File: src/rtl/battleship_shot_engine_if.sv
`default_nettype none
// +---------------------------------------------------------------------------+
// | battleship_shot_engine_if : map-load, shot-request and result bundle       |
// | Rev 1.0                                                                    |
// +---------------------------------------------------------------------------+
interface battleship_shot_engine_if #(
    parameter int COORD_W   = 4,
    parameter int NUM_SHIPS = 5,
    parameter int SHIP_W    = 3,
    parameter int BL_W      = 2,
    parameter int HIT_W     = 5
) ();
    logic                 map_we;
    logic [COORD_W-1:0]   map_x;
    logic [COORD_W-1:0]   map_y;
    logic [SHIP_W-1:0]    map_ship;
    logic                 score;
    logic [COORD_W-1:0]   shot_x;
    logic [COORD_W-1:0]   shot_y;
    logic                 big;
    logic                 busy;
    logic                 done;
    logic                 is_hit;
    logic                 is_near_miss;
    logic                 is_miss;
    logic [NUM_SHIPS-1:0] biggest_ship;
    logic [HIT_W-1:0]     num_hits;
    logic [BL_W-1:0]      big_left;
    logic                 wrong;

    modport master (
        output map_we, map_x, map_y, map_ship, score, shot_x, shot_y, big,
        input  busy, done, is_hit, is_near_miss, is_miss, biggest_ship,
               num_hits, big_left, wrong
    );

    modport slave (
        input  map_we, map_x, map_y, map_ship, score, shot_x, shot_y, big,
        output busy, done, is_hit, is_near_miss, is_miss, biggest_ship,
               num_hits, big_left, wrong
    );
endinterface
`default_nettype wire

File: src/rtl/battleship_shot_engine.sv
`default_nettype none
// +---------------------------------------------------------------------------+
// | battleship_shot_engine : ship map plus one-cell-per-clock shot scorer      |
// | Rev 1.0                                                                    |
// +---------------------------------------------------------------------------+
module battleship_shot_engine #(
    parameter int GRID      = 10,
    parameter int COORD_W   = 4,
    parameter int NUM_SHIPS = 5,
    parameter int SHIP_W    = 3,
    parameter int BIG_BOMBS = 3,
    parameter int BL_W      = 2,
    parameter int HIT_W     = 5
) (
    input  logic                      clock,
    input  logic                      reset,
    battleship_shot_engine_if.slave   bus
);
    localparam int c_CELLS = GRID * GRID;
    localparam int c_IDX_W = $clog2(c_CELLS);
    localparam logic [COORD_W-1:0]        c_LO_U = COORD_W'(1);
    localparam logic [COORD_W-1:0]        c_HI_U = COORD_W'(GRID);
    localparam logic signed [COORD_W+1:0] c_LO_S = (COORD_W+2)'(1);
    localparam logic signed [COORD_W+1:0] c_HI_S = (COORD_W+2)'(GRID);

    localparam logic [1:0] c_ST_IDLE   = 2'd0;
    localparam logic [1:0] c_ST_CHECK  = 2'd1;
    localparam logic [1:0] c_ST_SCAN   = 2'd2;
    localparam logic [1:0] c_ST_REPORT = 2'd3;

    logic [1:0]          r_state;
    logic                r_score_q;
    logic [COORD_W-1:0]  r_sx, r_sy;
    logic                r_big, r_wrong_n;
    logic signed [2:0]   r_dx, r_dy;
    logic                r_core_hit, r_ring_hit;
    logic [SHIP_W-1:0]   r_max_id;
    logic [3:0]          r_new_cnt;
    logic [SHIP_W-1:0]   r_map [c_CELLS];
    logic [c_CELLS-1:0]  r_struck;

    logic                      w_req, w_map_ok, w_shot_ok;
    logic [c_IDX_W-1:0]        w_map_idx, w_cell_idx;
    logic signed [2:0]         w_rad;
    logic signed [COORD_W+1:0] w_cx, w_cy;
    logic                      w_cell_in, w_corner, w_core, w_last, w_visit;
    logic [SHIP_W-1:0]         w_cell_id;
    logic [HIT_W:0]            w_sum;
    logic [NUM_SHIPS-1:0]      w_onehot;

    assign w_req     = bus.score && !r_score_q && (r_state == c_ST_IDLE);
    assign w_map_ok  = (bus.map_x >= c_LO_U) && (bus.map_x <= c_HI_U) &&
                       (bus.map_y >= c_LO_U) && (bus.map_y <= c_HI_U);
    assign w_map_idx = c_IDX_W'((int'(bus.map_x) - 1) * GRID + (int'(bus.map_y) - 1));
    assign w_shot_ok = (r_sx >= c_LO_U) && (r_sx <= c_HI_U) &&
                       (r_sy >= c_LO_U) && (r_sy <= c_HI_U);
    assign w_rad     = r_big ? 3'sd2 : 3'sd1;

    // Offsets are sign-extended so cells left of / above column 1 fall below c_LO_S.
    assign w_cx = $signed({2'b00, r_sx}) + $signed({{(COORD_W-1){r_dx[2]}}, r_dx});
    assign w_cy = $signed({2'b00, r_sy}) + $signed({{(COORD_W-1){r_dy[2]}}, r_dy});
    assign w_cell_in  = (w_cx >= c_LO_S) && (w_cx <= c_HI_S) &&
                        (w_cy >= c_LO_S) && (w_cy <= c_HI_S);
    assign w_cell_idx = w_cell_in ?
                        c_IDX_W'((int'(w_cx) - 1) * GRID + (int'(w_cy) - 1)) : '0;
    assign w_cell_id  = r_map[w_cell_idx];
    assign w_corner   = ((r_dx == w_rad) || (r_dx == -w_rad)) &&
                        ((r_dy == w_rad) || (r_dy == -w_rad));
    assign w_core     = r_big ? ((r_dx >= -3'sd1) && (r_dx <= 3'sd1) &&
                                 (r_dy >= -3'sd1) && (r_dy <= 3'sd1))
                              : ((r_dx == 3'sd0) && (r_dy == 3'sd0));
    assign w_visit    = w_cell_in && !w_corner;
    assign w_last     = (r_dx == w_rad) && (r_dy == w_rad);
    assign w_sum      = {1'b0, bus.num_hits} + (HIT_W+1)'(r_new_cnt);

    always_comb begin
        w_onehot = '0;
        for (int i = 1; i <= NUM_SHIPS; i++) begin
            if (r_max_id == SHIP_W'(i)) w_onehot[i-1] = 1'b1;
        end
    end

    always_ff @(posedge clock) begin
        if (reset) begin
            r_state          <= c_ST_IDLE;
            r_score_q        <= 1'b0;
            r_sx             <= '0;
            r_sy             <= '0;
            r_big            <= 1'b0;
            r_wrong_n        <= 1'b0;
            r_dx             <= '0;
            r_dy             <= '0;
            r_core_hit       <= 1'b0;
            r_ring_hit       <= 1'b0;
            r_max_id         <= '0;
            r_new_cnt        <= '0;
            r_struck         <= '0;
            for (int i = 0; i < c_CELLS; i++) r_map[i] <= '0;
            bus.busy         <= 1'b0;
            bus.done         <= 1'b0;
            bus.is_hit       <= 1'b0;
            bus.is_near_miss <= 1'b0;
            bus.is_miss      <= 1'b0;
            bus.biggest_ship <= '0;
            bus.num_hits     <= '0;
            bus.big_left     <= BL_W'(BIG_BOMBS);
            bus.wrong        <= 1'b0;
        end else begin
            r_score_q <= bus.score;
            bus.done  <= 1'b0;
            case (r_state)
                c_ST_IDLE: begin
                    if (bus.map_we && w_map_ok) begin
                        r_map[w_map_idx]    <= bus.map_ship;
                        r_struck[w_map_idx] <= 1'b0;
                    end
                    if (w_req) begin
                        r_sx     <= bus.shot_x;
                        r_sy     <= bus.shot_y;
                        r_big    <= bus.big;
                        bus.busy <= 1'b1;
                        r_state  <= c_ST_CHECK;
                    end
                end
                c_ST_CHECK: begin
                    if (!w_shot_ok || (r_big && (bus.big_left == '0))) begin
                        r_wrong_n <= 1'b1;
                        r_state   <= c_ST_REPORT;
                    end else begin
                        r_wrong_n  <= 1'b0;
                        r_dx       <= -w_rad;
                        r_dy       <= -w_rad;
                        r_core_hit <= 1'b0;
                        r_ring_hit <= 1'b0;
                        r_max_id   <= '0;
                        r_new_cnt  <= '0;
                        if (r_big) bus.big_left <= bus.big_left - 1'b1;
                        r_state    <= c_ST_SCAN;
                    end
                end
                c_ST_SCAN: begin
                    if (w_visit && (w_cell_id != '0)) begin
                        if (w_core) begin
                            r_core_hit <= 1'b1;
                            if (w_cell_id > r_max_id) r_max_id <= w_cell_id;
                            if (!r_struck[w_cell_idx]) begin
                                r_struck[w_cell_idx] <= 1'b1;
                                r_new_cnt            <= r_new_cnt + 4'd1;
                            end
                        end else begin
                            r_ring_hit <= 1'b1;
                        end
                    end
                    if (r_dx == w_rad) begin
                        r_dx <= -w_rad;
                        r_dy <= r_dy + 3'sd1;
                    end else begin
                        r_dx <= r_dx + 3'sd1;
                    end
                    if (w_last) r_state <= c_ST_REPORT;
                end
                c_ST_REPORT: begin
                    bus.done <= 1'b1;
                    bus.busy <= 1'b0;
                    r_state  <= c_ST_IDLE;
                    if (r_wrong_n) begin
                        bus.wrong        <= 1'b1;
                        bus.is_hit       <= 1'b0;
                        bus.is_near_miss <= 1'b0;
                        bus.is_miss      <= 1'b0;
                        bus.biggest_ship <= '0;
                    end else begin
                        bus.wrong        <= 1'b0;
                        bus.is_hit       <= r_core_hit;
                        bus.is_near_miss <= !r_core_hit && r_ring_hit;
                        bus.is_miss      <= !r_core_hit && !r_ring_hit;
                        bus.biggest_ship <= w_onehot;
                        bus.num_hits     <= w_sum[HIT_W] ? '1 : w_sum[HIT_W-1:0];
                    end
                end
                default: r_state <= c_ST_IDLE;
            endcase
        end
    end
endmodule
`default_nettype wire

File: src/flat_wrapper.sv
// flat-port wrapper written by rule: the top's interface ports become plain ports
module battleship_shot_engine_flat 
#(
    parameter int GRID      = 10,
    parameter int COORD_W   = 4,
    parameter int NUM_SHIPS = 5,
    parameter int SHIP_W    = 3,
    parameter int BIG_BOMBS = 3,
    parameter int BL_W      = 2,
    parameter int HIT_W     = 5
)
  (clock, reset, bus_map_we, bus_map_x, bus_map_y, bus_map_ship, bus_score, bus_shot_x, bus_shot_y, bus_big, bus_busy, bus_done, bus_is_hit, bus_is_near_miss, bus_is_miss, bus_biggest_ship, bus_num_hits, bus_big_left, bus_wrong);
  battleship_shot_engine_if #(.COORD_W(COORD_W), .NUM_SHIPS(NUM_SHIPS), .SHIP_W(SHIP_W), .BL_W(BL_W), .HIT_W(HIT_W)) bus_i ();
  input  logic clock;
  input  logic reset;
  input wire logic [$bits(bus_i.map_we)-1:0] bus_map_we;
  input wire logic [$bits(bus_i.map_x)-1:0] bus_map_x;
  input wire logic [$bits(bus_i.map_y)-1:0] bus_map_y;
  input wire logic [$bits(bus_i.map_ship)-1:0] bus_map_ship;
  input wire logic [$bits(bus_i.score)-1:0] bus_score;
  input wire logic [$bits(bus_i.shot_x)-1:0] bus_shot_x;
  input wire logic [$bits(bus_i.shot_y)-1:0] bus_shot_y;
  input wire logic [$bits(bus_i.big)-1:0] bus_big;
  output wire logic [$bits(bus_i.busy)-1:0] bus_busy;
  output wire logic [$bits(bus_i.done)-1:0] bus_done;
  output wire logic [$bits(bus_i.is_hit)-1:0] bus_is_hit;
  output wire logic [$bits(bus_i.is_near_miss)-1:0] bus_is_near_miss;
  output wire logic [$bits(bus_i.is_miss)-1:0] bus_is_miss;
  output wire logic [$bits(bus_i.biggest_ship)-1:0] bus_biggest_ship;
  output wire logic [$bits(bus_i.num_hits)-1:0] bus_num_hits;
  output wire logic [$bits(bus_i.big_left)-1:0] bus_big_left;
  output wire logic [$bits(bus_i.wrong)-1:0] bus_wrong;
  assign bus_i.map_we = bus_map_we;
  assign bus_i.map_x = bus_map_x;
  assign bus_i.map_y = bus_map_y;
  assign bus_i.map_ship = bus_map_ship;
  assign bus_i.score = bus_score;
  assign bus_i.shot_x = bus_shot_x;
  assign bus_i.shot_y = bus_shot_y;
  assign bus_i.big = bus_big;
  assign bus_busy = bus_i.busy;
  assign bus_done = bus_i.done;
  assign bus_is_hit = bus_i.is_hit;
  assign bus_is_near_miss = bus_i.is_near_miss;
  assign bus_is_miss = bus_i.is_miss;
  assign bus_biggest_ship = bus_i.biggest_ship;
  assign bus_num_hits = bus_i.num_hits;
  assign bus_big_left = bus_i.big_left;
  assign bus_wrong = bus_i.wrong;
  battleship_shot_engine #(.GRID(GRID), .COORD_W(COORD_W), .NUM_SHIPS(NUM_SHIPS), .SHIP_W(SHIP_W), .BIG_BOMBS(BIG_BOMBS), .BL_W(BL_W), .HIT_W(HIT_W)) u_core (.clock(clock), .reset(reset), .bus(bus_i));
endmodule
File: config.mk
export PLATFORM = asap7
export DESIGN_NAME = battleship_shot_engine_flat
export DESIGN_NICKNAME = d
export VERILOG_FILES = /design/src/rtl/battleship_shot_engine_if.sv /design/src/rtl/battleship_shot_engine.sv /design/src/flat_wrapper.sv
export SDC_FILE = /design/constraint.sdc
export NUM_CORES = 1
export LEC_CHECK = 0
export ABC_AREA = 1
export BUFFER_PORTS_ARGS = -buffer_cell BUFx2_ASAP7_75t_R
export CORE_ASPECT_RATIO = 1.4
export CORE_MARGIN = 2.5
export CORE_UTILIZATION = 30
export CORNER = TC
export CTS_BUF_LIST = BUFx2_ASAP7_75t_R
export DETAILED_ROUTE_END_ITERATION = 12
export SLEW_MARGIN = 10
export SYNTH_ARGS = -nofsm -noshare
export SYNTH_HDL_FRONTEND = slang
export SYNTH_SLANG_ARGS = --single-unit
File: constraint.sdc
# times in ps, capacitances in fF
create_clock -name clock -period 1820 [get_ports clock]
set_clock_uncertainty 15 [all_clocks]
set_input_delay 91 -clock clock [delete_from_list [all_inputs] [get_ports clock]]
set_output_delay 91 -clock clock [all_outputs]
set_load 2 [all_outputs]
==> Word-level counts from Yosys, hierarchy flattened <==
Memories as Yosys holds them, arrays and structs flattened.
Index checks and enable logic that the tools add are counted.
{ "totals": {"ff_bits": 146, "latchBits": 0, "mem_bits_rw": 300, "mem_bits_ro": 0, "in_bits": 24, "output_inout_bits": 18, "word_cells": 205, "memories": 1} }
{ "memory_table": {"columns": ["memory", "words", "width", "rd", "rd_ports_with_merged_regs", "wr", "line", "source"], "rows": [
  ["u_core.r_map", 100, 3, 1, 0, 100, "battleship_shot_engine.sv:39", "logic [SHIP_W-1:0] r_map [c_CELLS];"]
]} }
{ "op_classes": {"add_sub_neg": 14, "multipliers": 2, "div_mod_pow": 0, "magnitude_cmp": 21, "n_eq_ne": 22, "n_shift": 0, "muxes": 64, "n_bitwise": 5, "n_reduce_logical": 54} }
{ "ops": {"columns": ["op", "n"], "rows": [
  ["two-way mux 100 bit", 4],
  ["case mux 100 bit (2 select lines)", 1],
  ["bitwise AND 100 bit", 1],
  ["NOT 100 bit", 1],
  ["OR 100 bit", 1],
  ["multiplier 32 x 4 -> 6 bit, second input constant", 2],
  ["two-way mux 1 bit", 29],
  ["logical AND 1 bit", 25],
  ["two-way mux 3 bit", 8],
  ["case mux 3 bit (2 select lines)", 3],
  [">= comparator 4 x 1 -> 1 bit, second input constant", 4],
  ["less-or-equal comparator 4 bit, second input constant", 4],
  ["< comparator 7 x 8 -> 1 bit, second input constant", 2],
  ["two-way mux 4 bit", 4],
  ["AND reduction 5 bit", 3],
  ["adder 7 bit", 2],
  ["demux 1 bit (select 7 bit)", 2],
  [">= comparator 7 x 1 -> 1 bit, second input constant", 2],
  ["two-way mux 7 bit", 2],
  ["subtractor 6 x 2 -> 7 bit, second input constant", 2],
  ["adder 5 x 3 -> 6 bit", 2],
  ["== test 3 bit", 4],
  [">= comparator 6 x 2 -> 1 bit, second input constant", 2],
  ["less-or-equal comparator 6 x 5 -> 1 bit, second input constant", 2],
  ["33 further kinds", 70]
]} }

==> Depth between registers and ports, before layout <==
Gate-level depths: netlist of the first run.
{ "logic_depth": {"ltp_word": 15, "mapped_depth": 33, "mapped_depth_nobuf": 31} }

==> Worst setup path before layout of the first run <==
No wires, ideal clock.
{ "synth_path": {"path_type": "register to register", "start": "register u_core.r_dx[0]", "end": "register u_core.r_struck[34]", "setup_time_ps": 21.5, "arrival_time_ps": 923.4, "required_time_ps": 1783.5, "setup_slack_ps": 860.1, "stages_incl_launch_ff": 31, "n_path_buf": 3, "synth_period_minus_slack_ps": 959.9, "cell_sequence": "DFFHQNx1 BUFx3 NOR2x1 INVx1 FAx1 XOR2x1 XOR2x2 NAND2x1 AOI21x1 OAI21x1 OA21x2 NAND2x1 FAx1 XOR2x2 FAx1 NOR2x2 INVx2 OAI21x1 NOR2x2 INVx1 AOI21x1 NOR2x1 NAND3x1 NOR3x1 NAND2x1 OAI21x1 NAND2x2 BUFx6f BUFx6f NAND3x1 AOI21x1"} }
{ "synth_via": {"elab_chain_len": 15, "elab_cells_between_ends": 43, "classes_between": "add/sub (3); mul (1); order compare (6); eq/ne (5); mux (10); bitwise (1); reduce/logical (16); memory (1)"} }
{ "synth_lines": {"columns": ["element", "line", "source"], "rows": [
  ["start, declared", "battleship_shot_engine.sv:35", "logic signed [2:0] r_dx, r_dy;"],
  ["start signal, assigned", "battleship_shot_engine.sv:131", "r_dx <= -w_rad;"],
  ["start signal, assigned", "battleship_shot_engine.sv:155", "r_dx <= -w_rad;"],
  ["start signal, assigned", "battleship_shot_engine.sv:158", "r_dx <= r_dx + 3'sd1;"],
  ["branches (longest 15 deep; another with multiplier 32 x 4 -> 6 bit)", null, null],
  ["end signal, assigned", "battleship_shot_engine.sv:97", "r_struck <= '0;"],
  ["end signal, assigned by index", "battleship_shot_engine.sv:115", "r_struck[w_map_idx] <= 1'b0;"],
  ["end signal, assigned by index", "battleship_shot_engine.sv:147", "r_struck[w_cell_idx] <= 1'b1;"],
  ["end, declared", "battleship_shot_engine.sv:40", "logic [c_CELLS-1:0] r_struck;"]
]} }
Several ways; the timed one is not identified. The select of a mux whose other input is x is not followed.
A chain may end at the register's enable or synchronous reset.

==> Worst setup path in the final report of the first run <==
Same ends and word-level chain as after synthesis.

==> qor.yml, run 1 <==
status: "finished clean"
grt_util_m4: 0.0120
r2r_setup_slack_ps: 487
syn_area_um2: 419
stdcell_count: 3785
grt_pass1_wl_um: 15900
yosys_most_used_dff: "DFFHQNx1"
placed_area_um2: 412
n_antenna_cell: 0
grt_overflow_total: 0
drt_iter0_drc: 692
ys_seq_area_frac: 0.310
nets: 3358
drv_cap: 0
r2r-end: "u_core.r_struck[34]"
end_kind: "flop"
synth_cell_type_count: 40
cts_buffers: 78
antenna_left: 0
required_ps: 1921
hold_end: "u_core.r_score_q"
worstPathBufferInverterCount: 4
io_pins: 42
slowest_delay_ps: 134
start_kind: "flop"
dieArea_um2: 1800
clk_latency_ps: 130
hold_ws_ps: 21.6
r2r_start: "u_core.r_dx[0]"
rows: 163
dieHeight_um: 49.2
clock_sinks: 446
clk_pin_slew_ps: 29
vias: 31100
cts_root_buf: "BUFx2"
setup_viol: 0
min-delay-start: "bus_score"
worst_pin_slew_ps: 317
fmax_mhz: 750
critPathKind: "flop to flop"
remaining_drc_errors: 0
routed-wl-m3_um: 5950
port_buffers: 41
cts_setup_buffers: 0
start_util: 0.302
worstPathArrival_ps: 1434
hold_violations: 0
post-place-cells: 3615
min_period_over_period: 0.732
grt_max_degree: 125
grt_pass1_vias: 27600
syn_inst: 3444
clock_path_buffers: 3
die_x_um: 36.6
slowest_stage: "FAx1"
wl_m2_um: 3660
wirelength_um: 10700
dr.pass1.iters: 4
gp_congestion: 0.558
slew_headroom: 0.0102
cp_top_family: "simple AND/OR/NAND/NOR gates"
min_period_ps: 1333
avgViaCountPerCell: 8.21
post_cts_resized: 0
whs_path_depth: 6
worstRegToRegCells: 28
final_cell_area_um2: 426
synth_seq_cells: 446
layout-drive-gt1-share: 0.128
final.setup.tns_ps: 0
crit_path_max_fanout: 66
busiest_layer: "M3"
h-tree-depth: 3
min_path_type: "primary input to flop"
track_usage: 0.0692
async_flop_share: 0
use_m2: 0.142
ys.warnings.count: 3
wire_per_inst_um: 2.84
coreArea_um2: 1390
syn_nets: 3479
syn_avg_cell_area_um2: 0.122
syn_to_final_growth_pct: 1.60
use_m3: 0.162
tritoncts: "built"
rsz0062_at_grt: "false"
wl_m4_um: 893
hpwl_um: 6420
slew_viol_final: 0
[how the worst max path moves through the flow]
stage,from,endpoint,cells past startpoint
3_3_place_gp,u_core.r_dx[0],u_core.r_struck[64],28
2_1_floorplan,u_core.r_dx[0],u_core.r_struck[34],30
4_1_cts,u_core.r_dx[0],u_core.r_struck[34],28
3_5_place_dp,u_core.r_dx[0],u_core.r_struck[34],28
6_report,u_core.r_dx[0],u_core.r_struck[34],28
5_1_grt,u_core.r_dx[0],u_core.r_struck[32],28
[kinds of logic (layout without fill, tap and decap cells)]
logic type,count (synthesis),in the layout,synth area share
AOI/OAI and AO/OA,1268,1268,0.350
buffers and inverters,847,780,0.119
and+or+nand+nor,831,831,0.200
DFF,446,446,0.310
xor gates and xnor gates,41,41,0.0157
adders and majority gates,11,11,0.00536
[cells in the mapped netlist (2+ instances only)]
| library cell | number | share of area |
|---|---|---|
| NOR2x2 | 13 | 0.0045 |
| NAND2x1 | 268 | 0.056 |
| OA21x2 | 47 | 0.011 |
| AOI22x1 | 9 | 0.0031 |
| AOI211x1 | 9 | 0.0038 |
| NAND3x2 | 3 | 0.0021 |
| BUFx4f | 12 | 0.0033 |
| AOI21x1 | 381 | 0.11 |
| INVx4 | 2 | 0.00042 |
| XOR2x2 | 29 | 0.011 |
| OR2x2 | 2 | 0.00042 |
| AO21x1 | 66 | 0.014 |
| AND4x1 | 2 | 0.00049 |
| BUFx3 | 62 | 0.013 |
| OAI22x1 | 7 | 0.0024 |
| INVx1 | 509 | 0.053 |
| BUFx2 | 228 | 0.040 |
| AND2x2 | 35 | 0.0073 |
| NOR3x1 | 9 | 0.0034 |
| INVx2 | 8 | 0.0011 |
| AOI221x1 | 5 | 0.0024 |
| AND3x1 | 24 | 0.0050 |
| NOR2x1 | 330 | 0.069 |
| DFFHQNx1 | 446 | 0.31 |
| FAx1 | 11 | 0.0054 |
| OAI21x1 | 323 | 0.090 |
| XNOR2x2 | 11 | 0.0042 |
| OA211x2 | 15 | 0.0042 |
| OR3x1 | 18 | 0.0038 |
| NAND3x1 | 118 | 0.045 |
| BUFx6f | 17 | 0.0059 |
| AND5x1 | 3 | 0.00083 |
| AO32x1 | 401 | 0.11 |
| NAND2x2 | 5 | 0.0017 |
| BUFx4 | 7 | 0.0017 |
| AO22x1 | 5 | 0.0016 |
[worst register-to-register path: cells and delay by family, from the launching register on]
family                     cells  stage delay [ps]
DFF                            1               93
AOI/OAI and AO/OA              8              238
and+or+nand+nor               10              334
buffers and inverters          4              282
xor gates and xnor gates       3              132
adders and majority gates      3              230
[metal layers]
layer / vias to the layer above / share of wire
M7: - / 0
M6: 0 / 0.000093
M5: 2 / 0.022
M4: 215 / 0.083
M3: 1656 / 0.55
M2: 17600 / 0.34
M1: 11600 / -
[state kept, by name, indices dropped and copies added, names as in the netlist, 2 cells and up]
register                 count
u_core.r_sy                  4
u_core.r_sx                  4
u_core.bus.biggest_ship      5
u_core.r_map               300
u_core.r_new_cnt             4
u_core.r_dy                  3
u_core.bus.big_left          2
u_core.r_max_id              3
u_core.r_struck            100
u_core.r_state               2
u_core.bus.num_hits          5
u_core.r_dx                  3
[through the flow]
stage | setup slack, ps | util
6_report | 487 | 0.307
3_5_place_dp | 533 | 0.297
2_1_floorplan | 860 | -
3_3_place_gp | 538 | 0.297
4_1_cts | 521 | 0.305
5_1_grt | 454 | 0.307
[final cells by class]
type / count / area (um2)
inverter: 520 / 23.0
tap: 408 / 11.9
sequential: 446 / 130
clock buffer: 117 / 8.53
timing repair buffer: 126 / 11.8
clock inverter: 17 / 1.20
multi-input combinational: 2151 / 239
fill: 6566 / 962
[cell usage in the layout, fill, tap and decap left out, drive strengths merged, types with 7 or more instances in the layout]
cell / count
AND2: 35
AND3: 24
AO21: 66
AO32: 401
AOI21: 381
AOI211: 9
AOI22: 9
BUF: 243
DFFHQN: 446
FA: 11
INV: 537
NAND2: 273
NAND3: 121
NOR2: 343
NOR3: 9
OA21: 47
OA211: 15
OAI21: 323
OAI22: 7
OR3: 18
XNOR2: 11
XOR2: 30
[what timing repair did]
item	4_1_cts	5_1_grt
setup endpoints to repair	0	0
hold endpoints to repair	30	8
hold buffers	25	8
Power of run 1 is not shown: default switching activity piles up to over one toggle a cycle in this logic, so the estimate is an artifact.
==> inputs of run 2 (changes only) <==
==> constraint.sdc (replaced) <==
# times in ps, capacitances in fF
create_clock -name clock -period 1360 [get_ports clock]
set_clock_uncertainty 15 [all_clocks]
set_input_delay 68 -clock clock [delete_from_list [all_inputs] [get_ports clock]]
set_output_delay 68 -clock clock [all_outputs]
set_load 2 [all_outputs]
==> run 2 against run 1 <==
Compared with the run above: via count about the same; flip-flop and latch count is the same; die area did not move; wire length increased by 0.21%; clock-buffer cell count is 3 higher; largest cell class unchanged.
==> qor.yml, run 2 (synthesis results as in run 1) <==
coreArea_um2: 1390
min_path_type: "primary input to flop"
clk_pin_slew_ps: 26
tritoncts: "built"
layout-drive-gt1-share: 0.132
avgViaCountPerCell: 8.18
wl_m4_um: 853
track_usage: 0.0694
setup_viol: 0
wire_per_inst_um: 2.83
path_cells: "NOR2x1 -> INVx1 -> FAx1 -> INVx1 -> XOR2x2 -> OR3x1 -> NOR3x1 -> NOR2x1 -> FAx1 -> FAx1 -> INVx1 -> NAND2x1 -> NAND2x1 -> INVx1 -> OAI21x1 -> NAND2x1 -> OAI21x1 -> NAND3x1 -> OAI21x1 -> NAND2x2 -> INVx5 -> BUFx3 -> OAI21x1 -> AOI21x1"
cts_root_buf: "BUFx2"
slowest_stage: "INVx1"
end_kind: "flop"
required_ps: 1456
cp_top_family: "buffers and inverters"
remaining_drc_errors: 0
start_util: 0.302
post_cts_resized: 0
cts_setup_buffers: 0
clock_path_buffers: 3
rows: 163
drv_cap: 0
grt_overflow_total: 0
min_period_ps: 1242
worstPathBufferInverterCount: 6
rsz0062_at_grt: "false"
slew_viol_final: 0
min-delay-start: "bus_map_ship[0]"
final.setup.tns_ps: 0
whs_path_depth: 2
grt_pass1_vias: 27900
clk_latency_ps: 127
h-tree-depth: 3
port_buffers: 41
dr.pass1.iters: 5
worstRegToRegCells: 24
top_register: "u_core.r_map"
r2r-end: "u_core.r_struck[2]"
gp_congestion: 0.565
drt_iter0_drc: 715
slowest_delay_ps: 141
layout_common_cells: "INVx1, DFFHQNx1, AO32x1"
largest_reg_flops: 300
routed-wl-m3_um: 5870
n_antenna_cell: 0
status: "finished clean"
nets: 3375
antenna_left: 0
crit_path_max_fanout: 65
start_kind: "flop"
die_x_um: 36.6
layout_top_registers: "u_core.r_map x300, u_core.r_struck x100"
clock_sinks: 446
final_common_cell: "INVx1"
min_period_over_period: 0.913
slew_headroom: 0.0732
critPathKind: "flop to flop"
vias: 31100
hold_end: "u_core.r_map[0][0]"
wirelength_um: 10800
dieHeight_um: 49.2
hpwl_um: 6580
io_pins: 42
hold_violations: 0
grt_max_degree: 101
dieArea_um2: 1800
r2r_setup_slack_ps: 118
worstPathArrival_ps: 1338
grt_pass1_wl_um: 15900
r2r_start: "u_core.r_dy[0]"
fmax_mhz: 805
wl_m2_um: 3760
cts_buffers: 81
worst_pin_slew_ps: 297
syn_to_final_growth_pct: 1.70
run 2: changes by cell type in the layout (fill, tap and decap cells not counted):
| cell | delta |
|---|---|
| BUFx10 | +2 |
| BUFx2 | +15 |
| BUFx24 | -3 |
| BUFx3 | -1 |
| BUFx6f | +4 |
| INVx2 | -1 |
| INVx3 | +1 |
| INVx5 | -3 |
run 2: area by class of cell:
class                      count  area [um2]
inverter                     520        23.0
timing repair buffer         140        12.3
clock buffer                 120        8.75
fill                        6489         962
tap                          408        11.9
multi-input combinational   2151         239
clock inverter                14       0.904
sequential                   446         130
run 2: stage by stage:
step	worst slack, ps	hold slack (ps)	utilization	area, um2	std cells
floorplan	400	38.6	-	419	3444
global placement	186	41.4	0.298	413	3619
detailed placement	183	41.0	0.298	413	3620
CTS	169	2.91	0.307	426	3797
global route	86.3	2.44	0.307	426	3799
finish	118	23.9	0.307	426	3799
run 2: layer usage:
metal  vias up  share of wire  track usage
M5           2          0.026       0.0167
M4         211          0.079       0.0102
M2       17600           0.35        0.144
M7           -              0            0
M1       11600              -            -
M3        1647           0.55        0.160
M6           0              0            0
run 2: timing repair:
item / 4_1_cts / 5_1_grt
endpoints found under the hold margin: 40 / 7
endpoints found under the setup margin: 0 / 0
hold buffers: 43 / 2
run 2: worst max path at each step:
stage | depth (start not counted) | end | start | slack, ps
CTS | 24 | u_core.r_struck[64] | u_core.r_dy[0] | 169
detailed placement | 24 | u_core.r_struck[64] | u_core.r_dy[0] | 183
global route | 22 | u_core.r_struck[64] | u_core.r_dy[0] | 86
floorplan | 30 | u_core.r_struck[34] | u_core.r_dx[0] | 400
global placement | 24 | u_core.r_struck[2] | u_core.r_dy[0] | 186
finish | 24 | u_core.r_struck[2] | u_core.r_dy[0] | 118
Power of run 2 is left out for the same reason.
==> inputs of run 3 (changes only) <==
--- a/config.mk
+++ b/config.mk
@@ -9,10 +9,11 @@
 export BUFFER_PORTS_ARGS = -buffer_cell BUFx2_ASAP7_75t_R
 export CORE_ASPECT_RATIO = 1.4
 export CORE_MARGIN = 2.5
-export CORE_UTILIZATION = 30
+export CORE_UTILIZATION = 60
 export CORNER = TC
 export CTS_BUF_LIST = BUFx2_ASAP7_75t_R
 export DETAILED_ROUTE_END_ITERATION = 12
+export PLACE_DENSITY = 0.79
 export SLEW_MARGIN = 10
 export SYNTH_ARGS = -nofsm -noshare
 export SYNTH_HDL_FRONTEND = slang
==> run 3 against run 2 <==
Compared with the run above: via count grew 0.14%; worst hold slack worse by 9.1 ps; clock-buffer cell count shrank 9.
==> qor.yml, run 3 (synthesis results as in run 1) <==
crit_path_max_fanout: 65
coreArea_um2: 691
vias: 31100
placed_area_um2: 407
worst_pin_slew_ps: 253
slew_headroom: 0.211
fmax_mhz: 847
cts_buffers: 75
worstPathArrival_ps: 1261
grt_overflow_total: 0
dr.pass1.iters: 6
cts_setup_buffers: 0
layout_common_cells: "INVx1, DFFHQNx1, AO32x1"
wire_per_inst_um: 2.74
nets: 3353
post_cts_resized: 0
avgViaCountPerCell: 8.65
top_register: "u_core.r_map"
clock_sinks: 446
tritoncts: "built"
wirelength_um: 9860
start_util: 0.607
holdBufCountCts: 33
min_path_type: "primary input to flop"
hold_ws_ps: 14.8
die_x_um: 27.3
whs_path_depth: 5
clk_latency_ps: 120
largest_reg_flops: 300
dieArea_um2: 992
cts_root_buf: "BUFx2"
io_pins: 42
hpwl_um: 6230
drv_cap: 0
critPathKind: "flop to flop"
gp_congestion: 0.600
min_period_over_period: 0.868
clk_pin_slew_ps: 29
drt_iter0_drc: 800
hold_violations: 0
clock_path_buffers: 3
dieHeight_um: 36.3
n_antenna_cell: 0
grt_pass1_vias: 28500
grt_pass1_wl_um: 15000
final_common_cell: "INVx1"
syn_to_final_growth_pct: 0.233
remaining_drc_errors: 0
layout-drive-gt1-share: 0.126
grt_max_degree: 110
rows: 115
final.setup.tns_ps: 0
antenna_left: 0
layout_top_registers: "u_core.r_map x300, u_core.r_struck x100"
multiInputGateArea_um2: 239
end_kind: "flop"
slew_viol_final: 0
track_usage: 0.117
seq_area_um2: 130
port_buffers: 41
status: "finished clean"
worstRegToRegCells: 25
final_cell_area_um2: 420
start_kind: "flop"
nFillCells: 3438
min_period_ps: 1180
rsz0062_at_grt: "false"
h-tree-depth: 3
setup_viol: 0
required_ps: 1441
run 3: final cells by class:
type                    count  share of cell area
multi-input cells        2151               0.570
inverters                 520              0.0548
well taps                 230              0.0160
flip-flops and latches    446               0.310
repair buffers            124              0.0282
clock buffers             111              0.0193
clock inverters            17             0.00246
run 3: final timing paths:
check | slack [ps] | to | start
max | 180 | u_core.r_struck[37] | u_core.r_dx[0]
max reg2reg | 180 | u_core.r_struck[37] | u_core.r_dx[0]
min reg2reg | 43 | u_core.r_ring_hit | u_core.r_ring_hit
min | 15 | u_core.r_state[0] | bus_score
run 3: metal layers:
| layer | vias to the layer above | GRT usage | routed length [um] | share of wire |
|---|---|---|---|---|
| M6 | 2 | 0 | 0 | 0 |
| M1 | 11600 | - | - | - |
| M7 | - | 0 | 1 | 0.00010 |
| M2 | 17100 | 0.229 | 2860 | 0.29 |
| M4 | 250 | 0.0250 | 1140 | 0.12 |
| M3 | 2223 | 0.275 | 5540 | 0.56 |
| M5 | 4 | 0.0288 | 319 | 0.032 |
run 3: critical path, cell delays in order (launching register included):
cell and delay [ps]:
DFFHQNx1 94, NOR2x1 30, INVx1 20, FAx1 74
NOR2x1 33, NAND2x1 28, AOI21x1 35, OAI21x1 34
OA21x2 31, XOR2x2 30, XOR2x2 36, FAx1 67
INVx1 34, NAND2x1 36, NAND2x1 43, INVx1 121
OAI21x1 34, NAND2x1 20, OAI21x1 14, NAND3x1 58
OAI21x1 31, NAND2x2 24, BUFx10 49, BUFx24 46
NAND3x1 23, AOI21x1 14
run 3: through the flow:
| stage | utilization | instances | setup slack, ps |
|---|---|---|---|
| after floorplan | - | 3444 | 400 |
| after global placement | 0.590 | 3435 | 256 |
| after detailed placement | 0.590 | 3435 | 234 |
| after CTS | 0.606 | 3596 | 220 |
| after global routing | 0.608 | 3599 | 154 |
| final | 0.608 | 3599 | 180 |
Power of run 3 is left out for the same reason.
